`config.mk`:
```
export PLATFORM = asap7
export DESIGN_NAME = packet_dest_router
export DESIGN_NICKNAME = d
export VERILOG_FILES = /design/src/rtl/packet_dest_router.sv
export SDC_FILE = /design/constraint.sdc
export NUM_CORES = 1
export LEC_CHECK = 0
export BUFFER_PORTS_ARGS = -buffer_cell BUFx2_ASAP7_75t_R
export CAP_MARGIN = 20
export CORE_MARGIN = 1.5
export CORE_UTILIZATION = 36
export CORNER = BC
export CTS_CLUSTER_SIZE = 30
export DETAILED_ROUTE_END_ITERATION = 8
export PLACE_DENSITY = 0.55
export REMOVE_ABC_BUFFERS = 1
export SLEW_MARGIN = 10
export SYNTH_ARGS = -nofsm -noshare
export SYNTH_HDL_FRONTEND = slang
export SYNTH_SLANG_ARGS = --single-unit
```
`constraint.sdc`:
```
# times in ps, capacitances in fF
create_clock -name clk -period 200 [get_ports clk]
set_input_delay 10 -clock clk [delete_from_list [all_inputs] [get_ports clk]]
set_output_delay 10 -clock clk [all_outputs]
set_load 3 [all_outputs]
```
`src/rtl/packet_dest_router.sv`:
```
// Four-way packet router: each packet is queued in the first-word fall-through FIFO chosen by its dest_addr field.
// Optional per-destination popped-EOP counters are enabled by defining ROUTER_EOP_COUNT_EN.
module packet_dest_router #(
    parameter int WIDTH_TYPE    = 2,
    parameter int WIDTH_PAYLOAD = 8,
    parameter int WIDTH_PACKET  = 2*WIDTH_TYPE + WIDTH_PAYLOAD + 1,
    parameter int FIFO_DEPTH    = 4
) (
    input  logic                      clk,
    input  logic                      rst,
    input  logic [WIDTH_PACKET-1:0]   in_packet,
    input  logic                      in_valid,
    output logic                      in_ready,
    output logic [4*WIDTH_PACKET-1:0] out_packet,
    output logic [3:0]                out_valid,
    input  logic [3:0]                out_ready
`ifdef ROUTER_EOP_COUNT_EN
    ,
    output logic [4*8-1:0]            eop_count
`endif
);

    localparam int AW = $clog2(FIFO_DEPTH);
    localparam int PW = AW + 1;

    logic [PW-1:0]           wr_ptr_q [4];
    logic [PW-1:0]           wr_ptr_d [4];
    logic [PW-1:0]           rd_ptr_q [4];
    logic [PW-1:0]           rd_ptr_d [4];
    logic [WIDTH_PACKET-1:0] mem_q    [4][FIFO_DEPTH];

    logic [WIDTH_TYPE-1:0]   dest_field;
    logic [1:0]              dest;
    logic [3:0]              full;
    logic [3:0]              empty;
    logic [3:0]              push;
    logic [3:0]              pop;

    assign dest_field = in_packet[WIDTH_PACKET-1 -: WIDTH_TYPE];
    assign dest       = dest_field[1:0];

    // NOTE: every signal written in always_comb gets a default first, so no path can infer a latch.
    always_comb begin
        full       = '0;
        empty      = '0;
        push       = '0;
        pop        = '0;
        out_valid  = '0;
        out_packet = '0;
        for (int i = 0; i < 4; i++) begin
            full[i]  = (wr_ptr_q[i][AW-1:0] == rd_ptr_q[i][AW-1:0]) &&
                       (wr_ptr_q[i][AW] != rd_ptr_q[i][AW]);
            empty[i] = (wr_ptr_q[i] == rd_ptr_q[i]);
        end
        // A full FIFO refuses the push even when it pops this cycle.
        in_ready = rst & ~full[dest];
        for (int i = 0; i < 4; i++) begin
            push[i]      = in_valid & in_ready & (dest == 2'(i));
            pop[i]       = out_ready[i] & ~empty[i];
            wr_ptr_d[i]  = wr_ptr_q[i] + PW'(push[i]);
            rd_ptr_d[i]  = rd_ptr_q[i] + PW'(pop[i]);
            out_valid[i] = ~empty[i];
            if (!empty[i]) begin
                out_packet[i*WIDTH_PACKET +: WIDTH_PACKET] = mem_q[i][rd_ptr_q[i][AW-1:0]];
            end
        end
    end

    // NOTE: sequential state uses non-blocking assignments so all flops update together at the edge.
    always_ff @(posedge clk or negedge rst) begin
        if (!rst) begin
            for (int i = 0; i < 4; i++) begin
                wr_ptr_q[i] <= '0;
                rd_ptr_q[i] <= '0;
            end
        end else begin
            for (int i = 0; i < 4; i++) begin
                wr_ptr_q[i] <= wr_ptr_d[i];
                rd_ptr_q[i] <= rd_ptr_d[i];
            end
        end
    end

    // NOTE: packet storage is deliberately not reset; clearing the pointers already empties every FIFO.
    always_ff @(posedge clk) begin
        for (int i = 0; i < 4; i++) begin
            if (push[i]) begin
                mem_q[i][wr_ptr_q[i][AW-1:0]] <= in_packet;
            end
        end
    end

`ifdef ROUTER_EOP_COUNT_EN
    logic [7:0] eop_cnt_q [4];
    logic [7:0] eop_cnt_d [4];

    // Counts popped end-of-packet beats per destination, saturating at 8'hFF.
    always_comb begin
        eop_count = '0;
        for (int i = 0; i < 4; i++) begin
            eop_cnt_d[i] = eop_cnt_q[i];
            if (pop[i] && out_packet[i*WIDTH_PACKET] && (eop_cnt_q[i] != 8'hFF)) begin
                eop_cnt_d[i] = eop_cnt_q[i] + 8'd1;
            end
            eop_count[i*8 +: 8] = eop_cnt_q[i];
        end
    end

    always_ff @(posedge clk or negedge rst) begin
        if (!rst) begin
            for (int i = 0; i < 4; i++) begin
                eop_cnt_q[i] <= '0;
            end
        end else begin
            for (int i = 0; i < 4; i++) begin
                eop_cnt_q[i] <= eop_cnt_d[i];
            end
        end
    end
`endif

endmodule

```
### After elaboration in Yosys (flattened, before gate mapping)

Memories as Yosys holds them, arrays and structs flattened.
Index checks and enable logic that the tools add are counted.

| operators by class | value |
|---|---|
| add/subtract/negate cells | 8 |
| multiply operators | 0 |
| div/mod/pow operators | 0 |
| magnitude comparators | 13 |
| eq/ne operators | 15 |
| shift operators | 0 |
| mux-type cells | 43 |
| bitwise operators | 23 |
| reductions and logical operators | 12 |

Operator list:

| cell | count |
|---|---|
| $mux W52 | 10 |
| $mux W13 | 16 |
| $reduce_or A52 Y1 | 3 |
| $bmux W13 S2 | 4 |
| $demux W13 S2 | 4 |
| $add A3 B1 Y3 | 8 |
| $ge A3 B3 Y1 const B | 8 |
| $not A2 Y3 | 8 |
| $eq A3 B3 Y1 | 4 |
| $lt A3 B1 Y1 const B | 4 |
| $and A1 B1 Y1 | 10 |
| $eq A2 B2 Y1 | 4 |
| $logic_and A1 B1 Y1 | 8 |
| $mux W2 | 3 |
| $mux W1 | 5 |
| $not A1 Y1 | 5 |
| $eq A2 B2 Y1 const B | 2 |
| $ne A1 B1 Y1 | 4 |
| $lt A2 B3 Y1 const B | 1 |
| $bmux W1 S2 | 1 |
| $eq A2 B1 Y1 const B | 1 |
| $logic_not A2 Y1 | 1 |

| storage, ports and cells | value |
|---|---|
| flip-flop bits (word level) | 24 |
| bits in latches | 0 |
| RAM bits | 208 |
| bits in read-only memories | 0 |
| bits of input ports | 20 |
| output and inout port bits | 57 |
| logic and storage cells | 123 |
| memories kept | 1 |

Memories:

| name | words | bits a word | read ports | clocked after Yosys merged registers in | wr ports | RTL line | RTL |
|---|---|---|---|---|---|---|---|
| mem_q | 4 | 52 | 4 | 0 | 1 | 30 | `logic [WIDTH_PACKET-1:0] mem_q [4][FIFO_DEPTH];` |

### Longest topological paths before layout

Gate-level depths: netlist of the first run.

| depth | value |
|---|---|
| word-level depth | 14 |
| mapped depth | 9 |
| depth with buffers taken out | 5 |

### Least setup slack after synthesis of the first run

OpenSTA, ideal clock, no wires.

| timing | value |
|---|---|
| path kind | reg-to-reg |
| start | register rd_ptr_q[4] in the netlist's numbering |
| end | register wr_ptr_q[5] in the netlist's numbering |
| setup time | 14.7 ps |
| arrival | 199.3 ps |
| data required time | 185.3 ps |
| path slack | -14.0 ps |
| stages on the path, launching flop included | 8 |
| path buffers | 3 |
| period minus slack after synthesis | 214.0 ps |
| cells stage by stage | DFFASRHQNx1 XNOR2x2 AND4x1 BUFx3 OR4x1 BUFx3 BUFx6f XOR2x2 |

RTL lines:

| item | RTL line | RTL |
|---|---|---|
| from (decl) | 28 | `logic [PW-1:0] rd_ptr_q [4];` |
| from (signal, indexed assignment) | 79 | `rd_ptr_q[i] <= rd_ptr_d[i];` |
| to (signal, indexed assignment) | 78 | `wr_ptr_q[i] <= wr_ptr_d[i];` |
| to (decl) | 26 | `logic [PW-1:0] wr_ptr_q [4];` |

### Final worst setup path of the first run

| timing | value |
|---|---|
| start | register rd_ptr_q[11] in the netlist's numbering |
| end | output in_ready |

| between the ends | value |
|---|---|
| longest elaborated chain between the ends | 6 |

RTL lines:

| item | RTL line | RTL |
|---|---|---|
| $ne A1 B1 Y1 | 52 | `(wr_ptr_q[i][AW] != rd_ptr_q[i][AW]);` |
| $logic_and A1 B1 Y1 | 51 | `full[i] = (wr_ptr_q[i][AW-1:0] == rd_ptr_q[i][AW-1:0]) &&` |
| $bmux W1 S2 | 56 | `in_ready = rst & ~full[dest];` |
| $mux W1 (not written as such) | 56 |  |
| $not A1 Y1 | 56 |  |
| $and A1 B1 Y1 | 56 |  |
| to (decl) | 13 | `output logic in_ready,` |

No other way between the ends. The select of a mux whose other input is x is not followed.

==> impl_results.md, run 1 <==
* Status: finished with violations
* Failing checks: setup timing
* Initial Util at 36.6%
* Hold crit path type: in2reg
* Most used routing layer: M2
* N_diodes at 0
* Clock buffer depth at 3
* Drt total wl at 4080 µm
* GRT Residual Overflow at 0
* Ys async rst share at 10.3%
* Wire length per cell at 2.38 µm
* Avg Inst Size Synth at 0.128 µm²
* DIE AREA at 582 µm²
* Fmax at 3860 MHz
* RD Place Congestion at 0.540
* Root buf cell: BUFx4
* Final Hold Violating Endpoints at 0
* Synthesized cell area at 161 µm²
* Switching Fraction at 32.8%
* Worst Setup End Kind: primary output
* H-tree levels at 1
* Worst EP arrival at 249 ps
* Setup violations, final at 176
* Dpl cells at 1488
* Setup crit start kind: register
* Drt drc at 0
* Leakage at 146 nW
* Worst skew pair latency at 76 ps
* Layout Nets at 1553
* Leading area contributor after synthesis: DFFHQNx1
* Post-layout min period at 259 ps
* Pin count of the biggest net entering global routing at 55
* Final setup TNS at -4161 ps
* Core ar. at 439 µm²
* Seq/Total Area, Yosys at 43.4%
* CTS Sinks at 232
* Psw at 3.91 mW
* FP Rows at 77
* Clock share of power at 13.3%
* Mapped Cells at 1253
* Final cell count without fillers at 1709
* Combinational power share at 58.0%
* Share of cells above drive strength 1 at 46.7%
* Clk_skew at 5.29 ps
* Vias in the first global route at 10400
* DIE HEIGHT at 24.1 µm
* DRT antenna net count at 0
* Grt M4 use at 1.71%
* CTS Buf Count at 28
* Half-perimeter wire length after placement at 2200 µm
* Required @ worst endpoint at 190 ps
* MaxCap Viol Count at 0
* Max-slew violation count at 0
* Most common flop cell mapped by yosys: DFFHQNx1
* Worst slew pin tran at 71.1 ps
* WS Path Type: reg2out
* Most frequent cells after synthesis: DFFHQNx1 (208), NAND2x1 (178), INVx1 (166)
* Port Buffers at 76
* All-layer global routing usage at 7.66%
* M3 Use GR at 15.3%
* RSZ-0062 raised after global routing: true
* Pwr dens at 57600 nW/µm²
* Total of warnings raised by yosys at 1
* DR iter-0 viols at 239
* Max VDD drop at 20900 µV
* Reg power frac at 28.8%
* Area Growth Syn to Fin at 28.9%
* Synth area leaders: DFFHQNx1 (38%), NAND2x1 (9.7%), OA211x2 (7.5%)
* Most numerous cell in the Yosys netlist: DFFHQNx1
* I/O pin count at 77
* Routed vias at 12000
* Clk slew on worst S/H paths at 13 ps
* Grt M2 use at 18.8%
* First-pass GRT wire length at 5780 µm
* Via-to-Cell Ratio at 7.04
* Die W at 24.1 µm
* Critical path peak fanout at 3
* Slew HR at 77.8%
* Unique masters post-synth at 31
* First drt pass iteration count at 4
* CTS tree: done
* Tcrit/Tclk final at 130%
* Yosys reg bits at 232
* Setup WS post-layout at -59.1 ps
* Yosys top cell area share at 37.7%
* Power Internal at 8.02 mW
[sequential cells by signal, summed over array words and instances (netlist names)]
register and flops:
mem_q 208, wr_ptr_q 12, rd_ptr_q 12
[critical path, cell delays in order, from the launching register on]
cell and delay (ps):
DFFASRHQNx1 44, XNOR2x2 27, OR3x1 20, AO22x2 22
BUFx6f 14, AO21x1 15, AND2x2 16, BUFx6f 14
[power groups by stage]
stage | registers, mW | clock network [mW] | logic (mW)
2_1_floorplan | 3.75 | 0 | 3.47
3_3_place_gp | 3.46 | 0 | 4.97
3_5_place_dp | 3.46 | 0 | 4.99
4_1_cts | 3.41 | 1.60 | 6.47
5_1_grt | 3.47 | 1.66 | 7.16
6_report | 3.43 | 1.58 | 6.91
[logic make-up after synthesis]
family,share of synthesized area [%]
buf+inv,10.4
compound gates,22.5
simple gates,20.6
other cells,0.0272
xor+xnor,3.14
flops,43.4
[cell type report]
class / instances / area, µm²
clock inverter: 1 / 0.0729
fill: 2183 / 232
tap: 154 / 4.49
clock buffer: 51 / 7.51
tie: 24 / 1.05
inverter: 166 / 7.46
multi-input combinational: 755 / 77.7
sequential: 232 / 69.8
timing repair buffer: 326 / 39.3
[layer usage]
metal	vias up	routed length (µm)	share of wire, %
M1	4639	-	-
M2	6719	1700	42
M3	581	1960	48
M4	94	325	8.0
M5	0	90	2.2
M6	0	0	0
M7	-	0	0
[final timing paths]
kind                       cells past startpoint  slack (ps)           from      endpoint
setup / recovery                               7         -59   rd_ptr_q[11]      in_ready
hold / removal                                 6           5  in_packet[11]   wr_ptr_q[7]
setup reg to reg                              10         -26   rd_ptr_q[11]  mem_q[1][45]
hold reg to reg                                1          34   mem_q[3][12]  mem_q[3][12]
max in group asynchronous                      7         167            rst   rd_ptr_q[8]
min in group asynchronous                      7          11            rst   rd_ptr_q[4]
[cells in the final DEF, fill, tap and decap left out, types with 10 or more instances in the layout]
cell / count
AOI21x1: 10
NOR2x1: 25
BUFx6f: 124
AND4x1: 14
DFFHQNx1: 208
BUFx12f: 18
NAND2x1: 160
AO21x1: 98
AND3x1: 89
BUFx4f: 17
INVx1: 161
TIEHIx1: 24
BUFx3: 77
XOR2x2: 10
OA211x2: 104
NAND2x2: 30
AND2x2: 21
XNOR2x2: 16
DFFASRHQNx1: 24
BUFx8: 28
BUFx2: 98
AO21x2: 26
OA21x2: 110
[timing repair]
action / CTS / global route
cloned: 19 / 21
setup endpoints to repair: 116 / 248
pin swaps: 71 / 64
hold buffers: 69 / 2
setup buffers: 33 / 28
gates resized for setup: 216 / 121
hold endpoints to repair: 219 / 1
[metrics by stage]
stage / power, mW / hold slack [ps] / cell area, µm² / setup slack, ps / utilization [%]
6_report: 11.9 / 4.87 / 207 / -59.1 / 47.2
5_1_grt: 12.3 / 0.0151 / 207 / -68.5 / 47.2
4_1_cts: 11.5 / 1.47 / 197 / -59.8 / 44.9
3_5_place_dp: 8.45 / 15.2 / 172 / -7.30 / 39.1
3_3_place_gp: 8.44 / 15.1 / 172 / -6.66 / 39.1
2_1_floorplan: 7.22 / -6.90 / 152 / -288 / -
Note: power is estimated with default switching activity, not from simulation.
==> inputs of run 2 (changes only) <==
--- a/config.mk
+++ b/config.mk
@@ -12,7 +12,7 @@
 export CORNER = BC
 export CTS_CLUSTER_SIZE = 30
 export DETAILED_ROUTE_END_ITERATION = 8
-export PLACE_DENSITY = 0.55
+export PLACE_DENSITY = 0.53
 export REMOVE_ABC_BUFFERS = 1
 export SLEW_MARGIN = 10
 export SYNTH_ARGS = -nofsm -noshare
==> constraint.sdc (replaced) <==
# times in ps, capacitances in fF
create_clock -name clk -period 250 [get_ports clk]
set_input_delay 12.5 -clock clk [delete_from_list [all_inputs] [get_ports clk]]
set_output_delay 12.5 -clock clk [all_outputs]
set_load 3 [all_outputs]
==> impl_results.md, run 2 (synthesis gave the netlist of run 1 again) <==
* Setup WS post-layout at -8.85 ps (+50.2 ps)
* GRT Residual Overflow at 0 (unchanged)
* FP Rows at 77 (unchanged)
* WS Path Type: reg2out
* Drt drc at 0 (unchanged)
* Pin count of the biggest net entering global routing at 55 (unchanged)
* Worst skew pair latency at 75 ps (about the same)
* Area Growth Syn to Fin at 16.7%
* Worst Setup SP: rd_ptr_q[7]
* Leakage at 122 nW (-17%)
* Worst Setup End Kind: primary output
* Failing checks: setup timing
* H-tree levels at 1 (unchanged)
* M3 Use GR at 14.0% (-1.3 points)
* Most frequent cells in the layout: DFFHQNx1 (208), NAND2x1 (175), INVx1 (161)
* Crit-path cells: BUFx12 -> OA211x2 -> OA21x2 -> BUFx3
* CTS Sinks at 232 (unchanged)
* Clock buffer depth at 3 (unchanged)
* Worst EP arrival at 246 ps (-3 ps)
* RSZ-0062 raised after global routing: true
* R2R Setup Slk at -3 ps (+22 ps)
* First drt pass iteration count at 4 (unchanged)
* Pwr dens at 45400 nW/µm² (-21%)
* Status: finished with violations
* Setup crit start kind: register
* Leading cell type in the layout, fill and taps excluded: DFFHQNx1
* Hold crit path type: in2reg
* Setup violations, final at 14 (-92%)
* Most used routing layer: M2
* Routed vias at 11100 (-8.2%)
* RD Place Congestion at 0.527 (-2.3%)
* Post-Place Worst Slack at 16.8 ps (+24.1 ps)
* Largest register FFs at 208 (unchanged)
* All-layer global routing usage at 7.23% (-0.44 points)
* Grt M2 use at 18.0% (-0.83 points)
* Post-layout min period at 259 ps
* Half-perimeter wire length after placement at 2060 µm (-6.7%)
* Via-to-Cell Ratio at 6.92 (-1.6%)
* Worst slew pin tran at 103 ps (+32.4 ps)
* Clk_skew at 5.59 ps (+0.299 ps)
* Critical path peak fanout at 54 (+51)
* Drt total wl at 3680 µm (-9.7%)
* DIE AREA at 582 µm² (unchanged)
* MaxCap Viol Count at 0 (unchanged)
* Slew HR at 67.7% (-10 points)
* DIE HEIGHT at 24.1 µm (unchanged)
* Reg-to-reg endpoint: mem_q[0][43]
* CTS tree: done
* First-pass GRT wire length at 5450 µm (-5.7%)
* Placement Cell Area at 165 µm² (-3.6%)
* Finished Core Util at 42.7% (-4.5 points)
* I/O pin count at 77 (unchanged)
* Die W at 24.1 µm (unchanged)
* DR iter-0 viols at 178 (-26%)
* Reg2reg start: rd_ptr_q[10]
* Max-slew violation count at 0 (unchanged)
* Port Buffers at 76 (unchanged)
* Grt M4 use at 1.84% (+0.13 points)
* CP max-delay cell: DFFASRHQNx1
* Hold path start: in_packet[3]
* Tcrit/Tclk final at 104%
* Vias in the first global route at 9904 (-4.3%)
* Slowest stage delay, CP at 47 ps (+3 ps)
* Total power at 8.52 mW (-29%)
* Wire length per cell at 2.31 µm (-3.3%)
* Reg2reg path depth at 7 (-3)
* Final Hold Violating Endpoints at 0 (unchanged)
* Root buf cell: BUFx4
* Core ar. at 439 µm² (unchanged)
* Max VDD drop at 14100 µV (-32%)
* Clk slew on worst S/H paths at 13 ps (about the same)
* Worst setup path endpoint: out_packet[19]
* DRT antenna net count at 0 (unchanged)
* Fillers at 2194 (+0.50%)
* Required @ worst endpoint at 238 ps (+47 ps)
* N_diodes at 0 (unchanged)
* Fmax at 3860 MHz
* Layout Nets at 1445 (-7.0%)
* Share of cells above drive strength 1 at 40.7% (-6.0 points)
* CTS Buf Count at 28 (unchanged)
* Initial Util at 36.6% (unchanged)
* Finished Cell Area at 188 µm² (-9.5%)
run 2: power breakdown:
part,internal [mW],switching (mW),total (mW),leakage (nW)
Combinational,2.69,2.00,4.69,82.1
Sequential,2.38,0.353,2.73,34.4
Clock,0.608,0.496,1.10,5.13
run 2: routing by layer:
layer | vias up | wire length [µm]
M3 | 455 | 1690
M5 | 0 | 104
M7 | - | 0
M6 | 0 | 0
M2 | 6083 | 1640
M1 | 4414 | -
M4 | 100 | 254
run 2: timing repair:
action,in CTS,in global routing
pin swaps,2,31
setup buffers,13,11
gates cloned,4,9
resized for setup,53,134
endpoints found under the setup margin,54,53
hold endpoints to repair,218,0
hold buffers,79,0
run 2: through the flow:
step | instances | TNS [ps] | hold WS, ps
final | 1596 | -52.6 | 5.79
after detailed placement | 1433 | 0 | 17.8
after global routing | 1596 | -264 | 1.28
after floorplan | 1171 | -36115 | -4.40
after global placement | 1433 | 0 | 17.7
after CTS | 1576 | -5.95 | 1.78
run 2: worst min path at each step:
stage / end / slack, ps / cells after the start
floorplan: rd_ptr_q[0] / -4 / 0
finish: mem_q[3][16] / 6 / 6
global placement: wr_ptr_q[10] / 18 / 1
global route: mem_q[3][16] / 1 / 6
CTS: wr_ptr_q[10] / 2 / 5
detailed placement: wr_ptr_q[10] / 18 / 1
run 2: layout make-up:
class	count	area, µm²	share of cell area (%)
tie cells	24	1.05	0.560
multi-input cells	749	74.7	39.8
inverters	166	7.49	3.99
flip-flops and latches	232	69.8	37.2
repair buffers	224	23.8	12.7
well taps	154	4.49	2.39
clock buffers	47	6.33	3.37
run 2: critical path, delay by kind of cell (launching register included):
family                 cells  cell delay (ps)
buffers and inverters      2               44
flip-flops                 1               47
AO/OA/AOI/OAI              2               57
==> inputs of run 3 (changes only) <==
--- a/config.mk
+++ b/config.mk
@@ -12,9 +12,12 @@
 export CORNER = BC
 export CTS_CLUSTER_SIZE = 30
 export DETAILED_ROUTE_END_ITERATION = 8
+export HOLD_SLACK_MARGIN = 8.0
 export PLACE_DENSITY = 0.53
 export REMOVE_ABC_BUFFERS = 1
+export SETUP_SLACK_MARGIN = 5.0
 export SLEW_MARGIN = 10
 export SYNTH_ARGS = -nofsm -noshare
 export SYNTH_HDL_FRONTEND = slang
 export SYNTH_SLANG_ARGS = --single-unit
+export TNS_END_PERCENT = 30
==> impl_results.md, run 3 (synthesis gave the netlist of run 1 again) <==
* Area Growth Syn to Fin at 17.1%
* Fmax at 4000 MHz (+3.4%)
* Reg2reg start: wr_ptr_q[11]
* Worst EP arrival at 316 ps (+70 ps)
* M4 wire len at 232 µm (-8.7%)
* Setup crit start kind: register
* Half-perimeter wire length after placement at 2060 µm (unchanged)
* I/O pin count at 77 (unchanged)
* Drt total wl at 3710 µm (+0.65%)
* N_diodes at 0 (unchanged)
* M3 Use GR at 14.6% (+0.56 points)
* Critical path peak fanout at 41 (-24%)
* Die W at 24.1 µm (unchanged)
* Max VDD drop at 13700 µV (-2.9%)
* Leakage at 123 nW (+0.85%)
* M3 Wirelength at 1700 µm (+0.71%)
* Final cell count without fillers at 1602 (+0.38%)
* Clock share of power at 12.9% (about the same)
* Reg power frac at 32.0% (about the same)
* Clock buffer depth at 3 (unchanged)
* First-pass GRT wire length at 5640 µm (+3.6%)
* Pwr dens at 45400 nW/µm² (about the same)
* MaxCap Viol Count at 0 (unchanged)
* Slew HR at 68.2% (+0.56 points)
* Drt drc at 0 (unchanged)
* Hold Path Stages at 5 (-1)
* Reg2reg path depth at 7 (unchanged)
* Worst skew pair latency at 75 ps (about the same)
* Setup WS post-layout at -0.288 ps (+8.56 ps)
* CTS Buf Count at 28 (unchanged)
* Worst slew pin tran at 102 ps (-1.79 ps)
* R2R Setup Slk at -0.3 ps (+3 ps)
* Post-Place Worst Slack at 16.8 ps (unchanged)
* RD Place Congestion at 0.527 (unchanged)
* Required @ worst endpoint at 316 ps (+79 ps)
* Initial Util at 36.6% (unchanged)
* Root buf cell: BUFx4
* Pin count of the biggest net entering global routing at 42 (-24%)
* M2 WL at 1670 µm (+2.0%)
* GRT Residual Overflow at 0 (unchanged)
* Finished Core Util at 42.9% (+0.15 points)
* Grt M4 use at 1.68% (-0.16 points)
* Post-layout min period at 250 ps (-8.56 ps)
* Core ar. at 439 µm² (unchanged)
* Vias in the first global route at 10200 (+2.8%)
* Finished Cell Area at 188 µm² (+0.36%)
* Switching Fraction at 33.8% (+0.36 points)
* Wire length per cell at 2.31 µm (+0.28%)
* DIE HEIGHT at 24.1 µm (unchanged)
* Port Buffers at 76 (unchanged)
* DIE AREA at 582 µm² (unchanged)
* Max-slew violation count at 0 (unchanged)
* Hold path start: in_packet[1]
* Tcrit/Tclk final at 100% (-3.4 points)
* Most frequent cells in the layout: DFFHQNx1 (208), NAND2x1 (168), INVx1 (161)
* Clk_skew at 5.23 ps (-0.355 ps)
* Layout Nets at 1451 (+0.42%)
* WHS at 13.3 ps (+7.47 ps)
* Combinational power share at 55.1% (about the same)
* Psw at 2.89 mW (+1.4%)
* Reg-to-reg endpoint: mem_q[0][43]
* WS Path Type: reg2reg
* FP Rows at 77 (unchanged)
* Final Hold Violating Endpoints at 0 (unchanged)
* All-layer global routing usage at 7.49% (+0.26 points)
* Share of cells above drive strength 1 at 41.4% (+0.73 points)
* CTS tree: done
* Power Internal at 5.66 mW (-0.25%)
* Total power at 8.55 mW (+0.29%)
* Fillers at 2231 (+1.7%)
* Failing checks: setup timing
* First drt pass iteration count at 4 (unchanged)
* Via-to-Cell Ratio at 6.96 (+0.45%)
* CTS Sinks at 232 (unchanged)
* Worst Setup End Kind: register
* Hold crit path type: in2reg
* Grt M2 use at 18.8% (+0.85 points)
* Largest register FFs at 208 (unchanged)
* DR iter-0 viols at 186 (+4.5%)
* Setup violations, final at 2 (-12)
* RSZ-0062 raised after global routing: true
* Routed vias at 11100 (+0.83%)
* Most used routing layer: M2
* Status: finished with violations
* Worst hold endpoint: mem_q[3][27]
* H-tree levels at 1 (unchanged)
* Clk slew on worst S/H paths at 13 ps (about the same)
* Placement Cell Area at 165 µm² (unchanged)
* DRT antenna net count at 0 (unchanged)
* Leading cell type in the layout, fill and taps excluded: DFFHQNx1
* Dpl cells at 1433 (unchanged)
* Final setup TNS at -0.573 ps (+52.1 ps)
-- run 3: critical path: stages, from the launching register on --
cell	delay (ps)
DFFASRHQNx1	49
XNOR2x2	28
OR3x1	20
AO22x2	20
BUFx3	21
BUFx6f	24
NAND2x2	36
OA21x2	23
-- run 3: power groups by stage --
stage	clock network, mW	logic [mW]	registers [mW]
2_1_floorplan	0	2.77	3.00
4_1_cts	1.13	4.59	2.74
3_5_place_dp	0	3.75	2.78
3_3_place_gp	0	3.74	2.78
5_1_grt	1.17	4.92	2.77
6_report	1.10	4.71	2.74
-- run 3: what timing repair did --
action	in CTS	in global routing
resized for setup	169	20
hold buffers	92	0
endpoints found under the hold margin	220	0
gates cloned	11	1
setup buffers	15	3
pin swaps	23	28
setup endpoints to repair	54	58
-- run 3: layer usage --
layer | vias to the layer above | share of wire [%]
M4 | 100 | 6.3
M7 | - | 0
M6 | 0 | 0
M5 | 0 | 2.9
M1 | 4429 | -
M3 | 429 | 46
M2 | 6186 | 45
-- run 3: worst max-delay path by stage --
stage / depth (start not counted) / from / endpoint / slack, ps
6_report: 7 / wr_ptr_q[11] / mem_q[0][43] / -0.3
4_1_cts: 6 / wr_ptr_q[11] / in_ready / -6
2_1_floorplan: 5 / rd_ptr_q[10] / wr_ptr_q[11] / -238
5_1_grt: 6 / rd_ptr_q[10] / in_ready / -13
3_3_place_gp: 6 / rd_ptr_q[11] / mem_q[0][18] / 18
3_5_place_dp: 6 / rd_ptr_q[11] / mem_q[0][18] / 17
-- run 3: final cells by class --
type	instances	area [µm²]	area share [%]
tie	24	1.05	0.558
clock buffer	47	6.33	3.36
timing repair buffer	228	23.7	12.6
sequential	232	69.8	37.0
multi-input combinational	751	75.5	40.1
inverter	166	7.48	3.97
tap	154	4.49	2.39
